--- src/rtl/signed_calc_seq_ctrl.sv ---
`default_nettype none
// +--------------------------------------------------------------------------+
// | Module  : signed_calc_seq_ctrl                                           |
// | Brief   : Six-step shift-add sequencer, o_fs = 7A - 3B + 6C (wrapping),  |
// |           one shared add/sub unit. SIGNED_CALC_OVF_EN adds o_ovf.        |
// | Revision: 1.0                                                            |
// +--------------------------------------------------------------------------+
module signed_calc_seq_ctrl #(
  parameter int WIDTH_IN  = 4,
  parameter int WIDTH_OUT = 8
) (
  input  logic                 i_clk,
  input  logic                 i_rst_n,
  input  logic                 i_valid,
  output logic                 o_ready,
  input  logic [WIDTH_IN-1:0]  i_as,
  input  logic [WIDTH_IN-1:0]  i_bs,
  input  logic [WIDTH_IN-1:0]  i_cs,
  output logic                 o_valid,
  input  logic                 i_ready,
  output logic [WIDTH_OUT-1:0] o_fs,
`ifdef SIGNED_CALC_OVF_EN
  output logic                 o_ovf,
`endif
  output logic                 o_busy
);

`ifdef SIGNED_CALC_OVF_EN
  localparam int c_guard = 2;
`else
  localparam int c_guard = 0;
`endif
  localparam int c_acc_w = WIDTH_OUT + c_guard;

  localparam logic [1:0] c_st_idle = 2'd0;
  localparam logic [1:0] c_st_calc = 2'd1;
  localparam logic [1:0] c_st_done = 2'd2;
  localparam logic [2:0] c_last_step = 3'd5;

  generate
    if (WIDTH_OUT < WIDTH_IN + 4) begin : g_width_check
      $error("signed_calc_seq_ctrl: WIDTH_OUT must be >= WIDTH_IN+4");
    end
  endgenerate

  logic [1:0]         r_state;
  logic [1:0]         w_state_nxt;
  logic [2:0]         r_step;
  logic [c_acc_w-1:0] r_a;
  logic [c_acc_w-1:0] r_b;
  logic [c_acc_w-1:0] r_c;
  logic [c_acc_w-1:0] r_acc;
  logic [c_acc_w-1:0] w_opd;
  logic               w_sub;
  logic [c_acc_w-1:0] w_sum;
  logic [WIDTH_OUT-1:0] r_fs;
  logic               w_accept;
  logic               w_last;

  assign w_accept = i_valid & o_ready;
  assign w_last   = (r_step >= c_last_step);

  always_ff @(posedge i_clk) begin
    if (!i_rst_n) begin
      r_state <= c_st_idle;
    end else begin
      r_state <= w_state_nxt;
    end
  end

  // Unencoded state values fall through to IDLE.
  always_comb begin
    w_state_nxt = c_st_idle;
    case (r_state)
      c_st_idle: w_state_nxt = i_valid ? c_st_calc : c_st_idle;
      c_st_calc: w_state_nxt = w_last  ? c_st_done : c_st_calc;
      c_st_done: w_state_nxt = i_ready ? c_st_idle : c_st_done;
      default:   w_state_nxt = c_st_idle;
    endcase
  end

  always_comb begin
    o_ready = 1'b0;
    o_valid = 1'b0;
    o_busy  = 1'b0;
    case (r_state)
      c_st_idle: o_ready = 1'b1;
      c_st_calc: o_busy  = 1'b1;
      c_st_done: begin
        o_valid = 1'b1;
        o_busy  = 1'b1;
      end
      default: ;
    endcase
  end

  // Shift-add schedule: +8A -A -2B -B +4C +2C.
  always_comb begin
    w_opd = '0;
    w_sub = 1'b0;
    case (r_step)
      3'd0: w_opd = r_a << 3;
      3'd1: begin w_opd = r_a;      w_sub = 1'b1; end
      3'd2: begin w_opd = r_b << 1; w_sub = 1'b1; end
      3'd3: begin w_opd = r_b;      w_sub = 1'b1; end
      3'd4: w_opd = r_c << 2;
      3'd5: w_opd = r_c << 1;
      default: ;
    endcase
  end

  assign w_sum = r_acc + (w_sub ? ~w_opd : w_opd) + {{(c_acc_w-1){1'b0}}, w_sub};

  always_ff @(posedge i_clk) begin
    if (!i_rst_n) begin
      r_a    <= '0;
      r_b    <= '0;
      r_c    <= '0;
      r_acc  <= '0;
      r_step <= '0;
      r_fs   <= '0;
    end else if (w_accept) begin
      r_a    <= {{(c_acc_w-WIDTH_IN){1'b0}}, i_as};
      r_b    <= {{(c_acc_w-WIDTH_IN){1'b0}}, i_bs};
      r_c    <= {{(c_acc_w-WIDTH_IN){1'b0}}, i_cs};
      r_acc  <= '0;
      r_step <= '0;
    end else if (r_state == c_st_calc) begin
      r_acc  <= w_sum;
      r_step <= r_step + 3'd1;
      if (w_last) begin
        r_fs <= w_sum[WIDTH_OUT-1:0];
      end
    end
  end

  assign o_fs = r_fs;

`ifdef SIGNED_CALC_OVF_EN
  logic r_ovf;

  // Guard bits are 00 only when the true result lies in [0, 2^WIDTH_OUT-1].
  always_ff @(posedge i_clk) begin
    if (!i_rst_n) begin
      r_ovf <= 1'b0;
    end else if (!w_accept && (r_state == c_st_calc) && w_last) begin
      r_ovf <= |w_sum[c_acc_w-1:WIDTH_OUT];
    end
  end

  assign o_ovf = r_ovf;
`endif

endmodule
`default_nettype wire

--- config.mk ---
export PLATFORM = ihp-sg13g2
export DESIGN_NAME = signed_calc_seq_ctrl
export DESIGN_NICKNAME = d
export VERILOG_FILES = /design/src/rtl/signed_calc_seq_ctrl.sv
export SDC_FILE = /design/constraint.sdc
export NUM_CORES = 1
export LEC_CHECK = 0
export ABC_AREA = 1
export BUFFER_PORTS_ARGS = -buffer_cell sg13g2_buf_2
export CORE_AREA = 20 20 97 100
export CTS_BUF_LIST = sg13g2_buf_2 sg13g2_buf_4 sg13g2_buf_8
export DETAILED_ROUTE_END_ITERATION = 10
export DIE_AREA = 0 0 117 120
export PLACE_DENSITY = 0.91
export RECOVER_POWER = 100
export SYNTH_ARGS = -nofsm -noshare
export SYNTH_HDL_FRONTEND = slang
export SYNTH_SLANG_ARGS = --single-unit
export TNS_END_PERCENT = 10
--- constraint.sdc ---
create_clock -name i_clk -period 2 [get_ports i_clk]
set_clock_uncertainty 0.15 [all_clocks]
set_input_delay 0.1 -clock i_clk [delete_from_list [all_inputs] [get_ports i_clk]]
set_output_delay 0.1 -clock i_clk [all_outputs]
set_load 0.02 [all_outputs]
==> results.yml, run 1 <==
global_route:
  grt_use_total_pct: 7.25
  grt_remaining_overflow: 0
  grt_max_degree: 9
  first_global_vias: 1749
  antenna_found_initial: 0
  grt_pass1_wl_um: 11100
timing:
  slew_headroom_pct: 88.7
  timing_hold_violations_final: 0
  layout_min_cycle_time_ns: 1.94
  whs_ns: 0.0337
  max_freq_mhz: 515
  postLayoutSetupSlackWorst_ns: 0.0586
  slew_violations: 0
  fin_crit_sh_pct: 97.1
  finalSetupTns_ns: 0
  drv_fanout: 0
  setup_viol: 0
  tightestPinTransition_ns: 0.285
power:
  power_mw: 1.49
  ir_worst_vdd_mv: 3.46
  p_per_area_mw_per_mm2: 339
  leakagePower_nw: 118
critical_path:
  r2r_setup_slack_ns: 0.06
  reg2reg_from: "r_step[0]"
  rr_endpoint: "o_fs[7]"
  crit_required_ns: 1.95
  reg2reg_depth: 19
  path_class: "register to register"
  critPathArrivalTime_ns: 1.89
  end_kind: "register"
  crit_path_start_kind: "register"
  crit_fanout: 7
  cp-startpoint: "r_step[0]"
yosys:
  synth_comb_area_leader: "compound AO/OA/AOI/OAI gates"
  yosysSeqAreaShare_pct: 47.8
  synth_xor_area_share_pct: 5.58
  ys.flop_type: "dfrbpq_1"
  ys_types: 25
  synth_most_common_cell: "a21oi_1"
  netlist_top_cells_count: "a21oi_1 (34), dfrbpq_1 (33), o21ai_1 (32)"
  ys_warn_count: 1
  syn_inst: 227
  synth_area_leaders: "dfrbpq_1 (48%), a21oi_1 (9.1%), o21ai_1 (8.6%)"
  synth_top_area_share_pct: 47.8
  synth-compound-area-share_pct: 20.5
  synth-simple-area-share_pct: 18.8
  synth_top_area_cell: "dfrbpq_1"
  synth_area_per_cell_um2: 14.9
  synthMuxAreaShare_pct: 0
  netlist_area_mm2: 0.00338
  ys_ff_latch: 33
min_path:
  min-delay-start: "i_valid"
  min_to: "r_c[0]"
  hold_path_class: "primary input to register"
  min_delay_path_depth: 3
route:
  num_vias: 1937
  route.detailed.drc: 0
  dr.pass1.iters: 4
  ant_nets: 0
  vias_per_cell: 5.82
  drt-total-wl_um: 7650
  first_iter_violations: 159
  wire_per_inst_um: 23.0
cts:
  cts_buffer_depth: 2
  clk_pin_slew_worst_paths_ns: 0.04
  htree_levels: 3
  clock_latency_ns: 0.22
  cts-root-buf: "buf_4"
  clock-sinks: 33
  cts_buffers: 9
  cts_tree: "done"
cells_and_area:
  nets: 344
  fin_cells: 333
  final_util_pct: 75.7
  drive_gt1_share_pct: 15.6
  design_area_mm2: 0.00440
  synthToLayoutAreaGrowth_pct: 30.0
  n_antenna_cell: 0
placement:
  dpl_cell_area_mm2: 0.00385
  post-place-ws_ns: 0.105
  hpwl_um: 4980
  numPortBuffers: 26
  dp_cells: 287
  routabilityCongestion: 0.510
floorplan:
  tap_cells: 0
  dieArea_mm2: 0.0140
  pin_count: 27
  initial_utilization_pct: 58.3
  num_rows: 20
  die_w_um: 117
  die_h_um: 120
  fp.coreArea_mm2: 0.00581
flow_run:
  max_cap_viol_count: 0
status:
  status: "finished clean"
## layout make-up
type | instances | area (um2)
flip-flops and latches | 33 | 1620
clock buffers | 9 | 131
repair buffers | 66 | 679
clock inverters | 7 | 38.1
tie cells | 33 | 240
multi-input cells | 158 | 1520
fillers | 256 | 1410
inverters | 27 | 163
## timing repair
action                                 4_1_cts  5_1_grt
setup buffers                                0       11
hold buffers                                19        0
setup endpoints to repair                    0        4
endpoints found under the hold margin       14        0
resized for setup                            0        4
## how the worst max path moves through the flow
stage | slack, ns | depth (start not counted) | endpoint
after CTS | 0.09 | 19 | o_fs[7]
after global placement | 0.22 | 19 | o_fs[7]
after detailed placement | 0.10 | 19 | o_fs[7]
after floorplan | 0.33 | 19 | r_acc[7]
final | 0.06 | 19 | o_fs[7]
after global routing | -0.06 | 19 | r_acc[7]
## cells by family (layout without fill, tap and decap cells)
group | count (synthesis) | after routing
AOI/OAI and AO/OA | 73 | 73
xor gates and xnor gates | 13 | 13
buffers and inverters | 35 | 109
DFF | 33 | 33
other | 1 | 33
and+or+nand+nor | 72 | 72
## power breakdown
part / internal (mW) / total, mW / switching, mW
combinational: 0.0817 / 0.192 / 0.110
sequential: 0.931 / 0.951 / 0.0196
clock: 0.175 / 0.347 / 0.171
## critical path, cell delays in order, from the launching register on
cell,delay [ns]
dfrbpq_2,0.26
inv_4,0.06
nand2_2,0.06
nand2_2,0.10
buf_1,0.11
a21oi_1,0.07
nand3_1,0.13
nand3_1,0.09
nand2_2,0.08
o21ai_1,0.13
nand2_1,0.09
nand2_2,0.05
nand2_2,0.05
nand2_2,0.05
nand2_2,0.05
nand2_2,0.05
nand2_2,0.06
nand3_1,0.06
nand2_2,0.08
a21oi_2,0.06
## placed cells by master, fill, tap and decap left out, types with 4 or more instances in the layout
cell and instances:
o21ai_1 32, buf_4 9, nand3_1 8, inv_1 31, dlygate4sd3_1 19, nand2b_1 5, a21oi_2 4, buf_1 32
nor2_1 15, dfrbpq_1 30, xnor2_1 12, a21oi_1 34, tiehi 33, buf_2 15, nand2_2 14, nand2_1 20
## sequential cells by signal, summed over array words and instances, names as in the netlist
name     flops
r_c          4
o_fs         8
r_acc        8
r_step       3
r_state      2
r_a          4
r_b          4
## per-layer routing
metal | share of wire (%) | routed length [um] | GRT usage (%) | vias up
Metal3 | 34 | 2600 | 8.75 | 111
Metal5 | 0.47 | 36 | 0 | -
Metal4 | 10 | 768 | 1.18 | 4
Metal2 | 56 | 4250 | 21.1 | 872
Metal1 | - | - | - | 950
Power figures use the tool's default switching activity.
==> run 2: changes to the inputs <==
--- a/config.mk
+++ b/config.mk
@@ -13,6 +13,7 @@
 export DIE_AREA = 0 0 117 120
 export PLACE_DENSITY = 0.91
 export RECOVER_POWER = 100
+export REMOVE_ABC_BUFFERS = 1
 export SYNTH_ARGS = -nofsm -noshare
 export SYNTH_HDL_FRONTEND = slang
 export SYNTH_SLANG_ARGS = --single-unit
==> results.yml, run 2 (synthesis gave the netlist of run 1 again) <==
global_route:
  antenna_found_initial: 0
  grt_pass1_wl_um: 10100
  grt_max_degree: 9
  grt_remaining_overflow: 0
  grt_use_total_pct: 6.59
  first_global_vias: 1664
placement:
  dp_cells: 289
  post-place-ws_ns: 0.0311
  routabilityCongestion: 0.483
  numPortBuffers: 26
  hpwl_um: 4610
timing:
  rsz0062_at_grt: "no"
  drv_fanout: 0
  fin_crit_sh_pct: 92.3
  max_freq_mhz: 542
  timing_hold_violations_final: 0
  whs_ns: 0.00853
  slew_headroom_pct: 85.6
  postLayoutSetupSlackWorst_ns: 0.154
  tightestPinTransition_ns: 0.362
  slew_violations: 0
  layout_min_cycle_time_ns: 1.85
  finalSetupTns_ns: 0
  setup_viol: 0
cts:
  cts_buffers: 9
  clock_latency_ns: 0.22
  cts-root-buf: "buf_4"
  cts_buffer_depth: 2
  htree_levels: 3
  cts_tree: "done"
  clock-sinks: 33
  clk_pin_slew_worst_paths_ns: 0.04
power:
  p_per_area_mw_per_mm2: 341
  swShare_pct: 19.1
  ir_worst_vdd_mv: 2.53
  pwr-share-clk_pct: 23.0
  p_comb_share_pct: 11.9
  p_sw_mw: 0.278
  p_seq_share_pct: 65.0
  p_int_mw: 1.18
  leakagePower_nw: 120
cells_and_area:
  final_common_cell: "a21oi_1"
  final_cell_mix: "a21oi_1 (34), tiehi (33), o21ai_1 (32), inv_1 (31), dfrbpq_1 (30)"
  fin_cells: 322
  drive_gt1_share_pct: 15.2
  synthToLayoutAreaGrowth_pct: 26.6
  n_antenna_cell: 0
  nets: 333
critical_path:
  max_stage_delay_ns: 0.25
  critPathArrivalTime_ns: 1.80
  critPathMostFrequentCell: "nand2_2"
  cp_slowest_cell: "dfrbpq_2"
  path_class: "register to register"
  end_kind: "register"
  crit_required_ns: 1.96
  crit_fanout: 7
  cp_cell_sequence: "inv_4 -> nand2_2 -> nand2_2 -> a21oi_1 -> nand3_1 -> nand3_1 -> nand2_2 -> o21ai_1 -> nand2_1 -> nand2_2 -> nand2_2 -> nand2_2 -> nand2_1 -> nand2_2 -> nand2_2 -> nand2_1 -> nand2_2 -> nand2_2 -> a21oi_2"
  crit_path_start_kind: "register"
floorplan:
  fp.coreArea_mm2: 0.00581
  die_h_um: 120
  num_rows: 20
  tap_cells: 0
  die_w_um: 117
  dieArea_mm2: 0.0140
  pin_count: 27
  initial_utilization_pct: 58.3
route:
  dr.pass1.iters: 4
  vias_per_cell: 5.38
  wire_per_inst_um: 19.3
  num_vias: 1732
  ant_nets: 0
  route.detailed.drc: 0
  first_iter_violations: 99
  drt-total-wl_um: 6210
flow_run:
  max_cap_viol_count: 0
min_path:
  hold_path_class: "primary input to register"
status:
  status: "finished clean"
-- run 2: layout make-up --
cell class,instances,area (um2)
clock inverters,7,38.1
fillers,275,1530
inverters,27,163
repair buffers,55,570
multi-input cells,158,1520
flip-flops and latches,33,1620
tie cells,33,240
clock buffers,9,131
-- run 2: repair_timing --
action                     4_1_cts  5_1_grt
setup buffers                    0        1
gates resized for setup          0        3
hold endpoints to repair        16        0
setup endpoints to repair        0        4
hold buffers                    16        0
-- run 2: worst max-delay path, delay by kind of cell (launching register included) --
family,cells,cell delay (ns)
buffers and inverters,1,0.05
AND/OR/NAND/NOR,15,0.96
flip-flops,1,0.25
AO/OA/AOI/OAI,3,0.31
-- run 2: power by group through the flow --
| stage | Combinational, mW | Clock, mW | Sequential [mW] |
|---|---|---|---|
| after floorplan | 0.109 | 0 | 0.953 |
| after global placement | 0.146 | 0 | 0.957 |
| after detailed placement | 0.151 | 0 | 0.958 |
| after CTS | 0.171 | 0.343 | 0.948 |
| after global routing | 0.192 | 0.373 | 0.950 |
| final | 0.174 | 0.336 | 0.949 |
-- run 2: path summary, 6_finish.rpt --
check / start / end / slack [ns] / cells past startpoint
worst max register to register: r_step[0] / o_fs[7] / 0.15 / 19
worst min register to register: r_a[0] / r_a[0] / 0.15 / 2
worst max-delay path: r_step[0] / o_fs[7] / 0.15 / 19
worst min-delay path: i_valid / r_c[0] / 0.009 / 3
-- run 2: routing by layer --
layer,global-route usage [%],share of wire (%),wire length [um]
Metal5,0,0,0
Metal4,0,4.3,265
Metal3,8.52,38,2330
Metal2,19.5,58,3610
-- run 2: through the flow --
step | area, um2 | power [mW] | utilization [%]
finish | 4280 | 1.46 | 73.7
global route | 4280 | 1.52 | 73.7
CTS | 4290 | 1.46 | 73.9
detailed placement | 3860 | 1.11 | 66.5
global placement | 3860 | 1.10 | 66.5
floorplan | 3540 | 1.06 | -
==> run 3: changes to the inputs <==
--- a/config.mk
+++ b/config.mk
@@ -7,11 +7,11 @@
 export LEC_CHECK = 0
 export ABC_AREA = 1
 export BUFFER_PORTS_ARGS = -buffer_cell sg13g2_buf_2
-export CORE_AREA = 20 20 97 100
+export CORE_AREA = 18 18 99 102
 export CTS_BUF_LIST = sg13g2_buf_2 sg13g2_buf_4 sg13g2_buf_8
 export DETAILED_ROUTE_END_ITERATION = 10
 export DIE_AREA = 0 0 117 120
-export PLACE_DENSITY = 0.91
+export PLACE_DENSITY = 0.87
 export RECOVER_POWER = 100
 export REMOVE_ABC_BUFFERS = 1
 export SYNTH_ARGS = -nofsm -noshare
==> constraint.sdc (replaced) <==
create_clock -name i_clk -period 1.65 [get_ports i_clk]
set_clock_uncertainty 0.15 [all_clocks]
set_input_delay 0.0825 -clock i_clk [delete_from_list [all_inputs] [get_ports i_clk]]
set_output_delay 0.0825 -clock i_clk [all_outputs]
set_load 0.02 [all_outputs]
==> results.yml, run 3 (synthesis gave the netlist of run 1 again) <==
cells_and_area:
  final_common_cell: "buf_1"
  design_area_mm2: 0.00475
  fin_cells: 377
  drive_gt1_share_pct: 17.8
  nets: 388
  n_antenna_cell: 0
  final_cell_mix: "buf_1 (75), tiehi (33), o21ai_1 (32), a21oi_1 (31)"
  synthToLayoutAreaGrowth_pct: 40.3
route:
  vias_per_cell: 5.55
  num_vias: 2094
  metal2_length_um: 4230
  route.detailed.drc: 0
  routed-wl-metal4_um: 876
  dr.pass1.iters: 4
  wire_per_inst_um: 21.6
  highest_layer: "Metal4"
  first_iter_violations: 199
  drt-total-wl_um: 8160
  ant_nets: 0
  metal3_length_um: 3050
timing:
  tightestPinTransition_ns: 0.274
  slew_headroom_pct: 89.1
  layout_min_cycle_time_ns: 1.93
  timing_hold_violations_final: 0
  max_freq_mhz: 518
  rsz0062_at_grt: "yes"
  setup_viol: 14
  postLayoutSetupSlackWorst_ns: -0.279
  finalSetupTns_ns: -2.40
  fin_crit_sh_pct: 117
  drv_fanout: 0
  slew_violations: 0
power:
  p_seq_share_pct: 62.5
  p_int_mw: 1.46
  leakagePower_nw: 138
  pwr-share-clk_pct: 22.8
  p_per_area_mw_per_mm2: 388
  p_comb_share_pct: 14.7
  swShare_pct: 20.7
  p_sw_mw: 0.381
  ir_worst_vdd_mv: 2.81
flow_run:
  max_cap_viol_count: 0
placement:
  routabilityCongestion: 0.477
  dpl_cell_area_mm2: 0.00410
  numPortBuffers: 26
  post-place-ws_ns: -0.148
  hpwl_um: 5150
  dp_cells: 319
min_path:
  min-delay-start: "i_valid"
  hold_path_class: "primary input to register"
global_route:
  grt_max_degree: 9
  antenna_found_initial: 0
  grt_use_total_pct: 7.93
  grt_pass1_wl_um: 12300
  first_global_vias: 2042
  grt_remaining_overflow: 0
critical_path:
  max_stage_delay_ns: 0.22
  cp-startpoint: "r_step[0]"
  path_class: "register to register"
  crit_required_ns: 1.60
  r2r_setup_slack_ns: -0.28
  cp_cell_sequence: "inv_4 -> nand2_2 -> buf_1 -> nor2_1 -> nand2_1 -> nand2_1 -> inv_2 -> nand3_1 -> nand2_2 -> nand2_2 -> xnor2_1 -> nand2_1 -> nand2_2 -> nand2_2 -> nand2_2 -> nand2_2 -> nand2_2 -> nand2_2 -> nand3_1 -> nand2_2 -> a21oi_2"
  crit_fanout: 5
  critPathArrivalTime_ns: 1.88
  cp_slowest_cell: "dfrbpq_2"
  crit_path_start_kind: "register"
  end_kind: "register"
  critPathMostFrequentCell: "nand2_2"
  reg2reg_from: "r_step[0]"
floorplan:
  die_w_um: 117
  pin_count: 27
  tap_cells: 0
  fp.coreArea_mm2: 0.00640
  die_h_um: 120
  num_rows: 21
  initial_utilization_pct: 52.8
  dieArea_mm2: 0.0140
cts:
  htree_levels: 3
  clock-sinks: 33
  cts_buffer_depth: 2
  clock_latency_ns: 0.23
  cts_buffers: 9
  cts_tree: "done"
  clk_pin_slew_worst_paths_ns: 0.05
  cts-root-buf: "buf_4"
status:
  violations: "setup timing"
  status: "finished, violations left"
-- run 3: changes by cell type in the layout (fill, tap and decap cells not counted), moves of 3 or more --
| cell | delta |
|---|---|
| buf_2 | +5 |
| nand2_1 | -6 |
| a21oi_1 | -3 |
| buf_1 | +50 |
| a21oi_2 | +3 |
| nand2_2 | +6 |
-- run 3: path summary, 6_finish.rpt --
path / to / cells past startpoint
min reg2reg: r_a[1] / 2
min: r_state[0] / 3
max reg2reg: o_fs[7] / 21
max: o_fs[7] / 21
-- run 3: layer usage --
metal / GRT usage [%] / vias up
Metal1: - / 1035
Metal2: 22.0 / 931
Metal3: 10.6 / 128
Metal4: 0.942 / 0
Metal5: 0 / -
-- run 3: worst max-delay path, delay by kind of cell, from the launching register on --
family | cells | cell delay [ns]
and+or+nand+nor | 16 | 1.08
DFF | 1 | 0.22
buffers and inverters | 3 | 0.18
xor gates and xnor gates | 1 | 0.11
AOI/OAI and AO/OA | 1 | 0.07
-- run 3: metrics by stage --
stage	total power [mW]	util (%)	hold slack (ns)
6_report	1.84	74.1	0.0822
5_1_grt	1.91	74.1	0.0845
4_1_cts	1.81	72.8	0.0571
3_5_place_dp	1.37	64.0	0.143
3_3_place_gp	1.36	64.0	0.130
2_1_floorplan	1.29	-	0.0196
-- run 3: what timing repair did --
item	CTS	global route
setup buffers	19	9
pin swaps	9	15
resized for setup	5	12
setup endpoints to repair	6	14
hold buffers	14	0
endpoints found under the hold margin	16	0
-- run 3: final cells by class --
cell class	count	area, um2
timing repair buffer	110	992
fill	276	1650
clock buffer	9	131
tie	33	240
multi-input combinational	158	1560
sequential	33	1620
clock inverter	7	38.1
inverter	27	165
-- run 3: power by group through the flow --
stage,logic (mW),registers [mW],clock network (mW)
finish,0.271,1.15,0.420
global route,0.296,1.15,0.464
CTS,0.245,1.15,0.420
detailed placement,0.209,1.16,0
global placement,0.201,1.16,0
floorplan,0.132,1.15,0
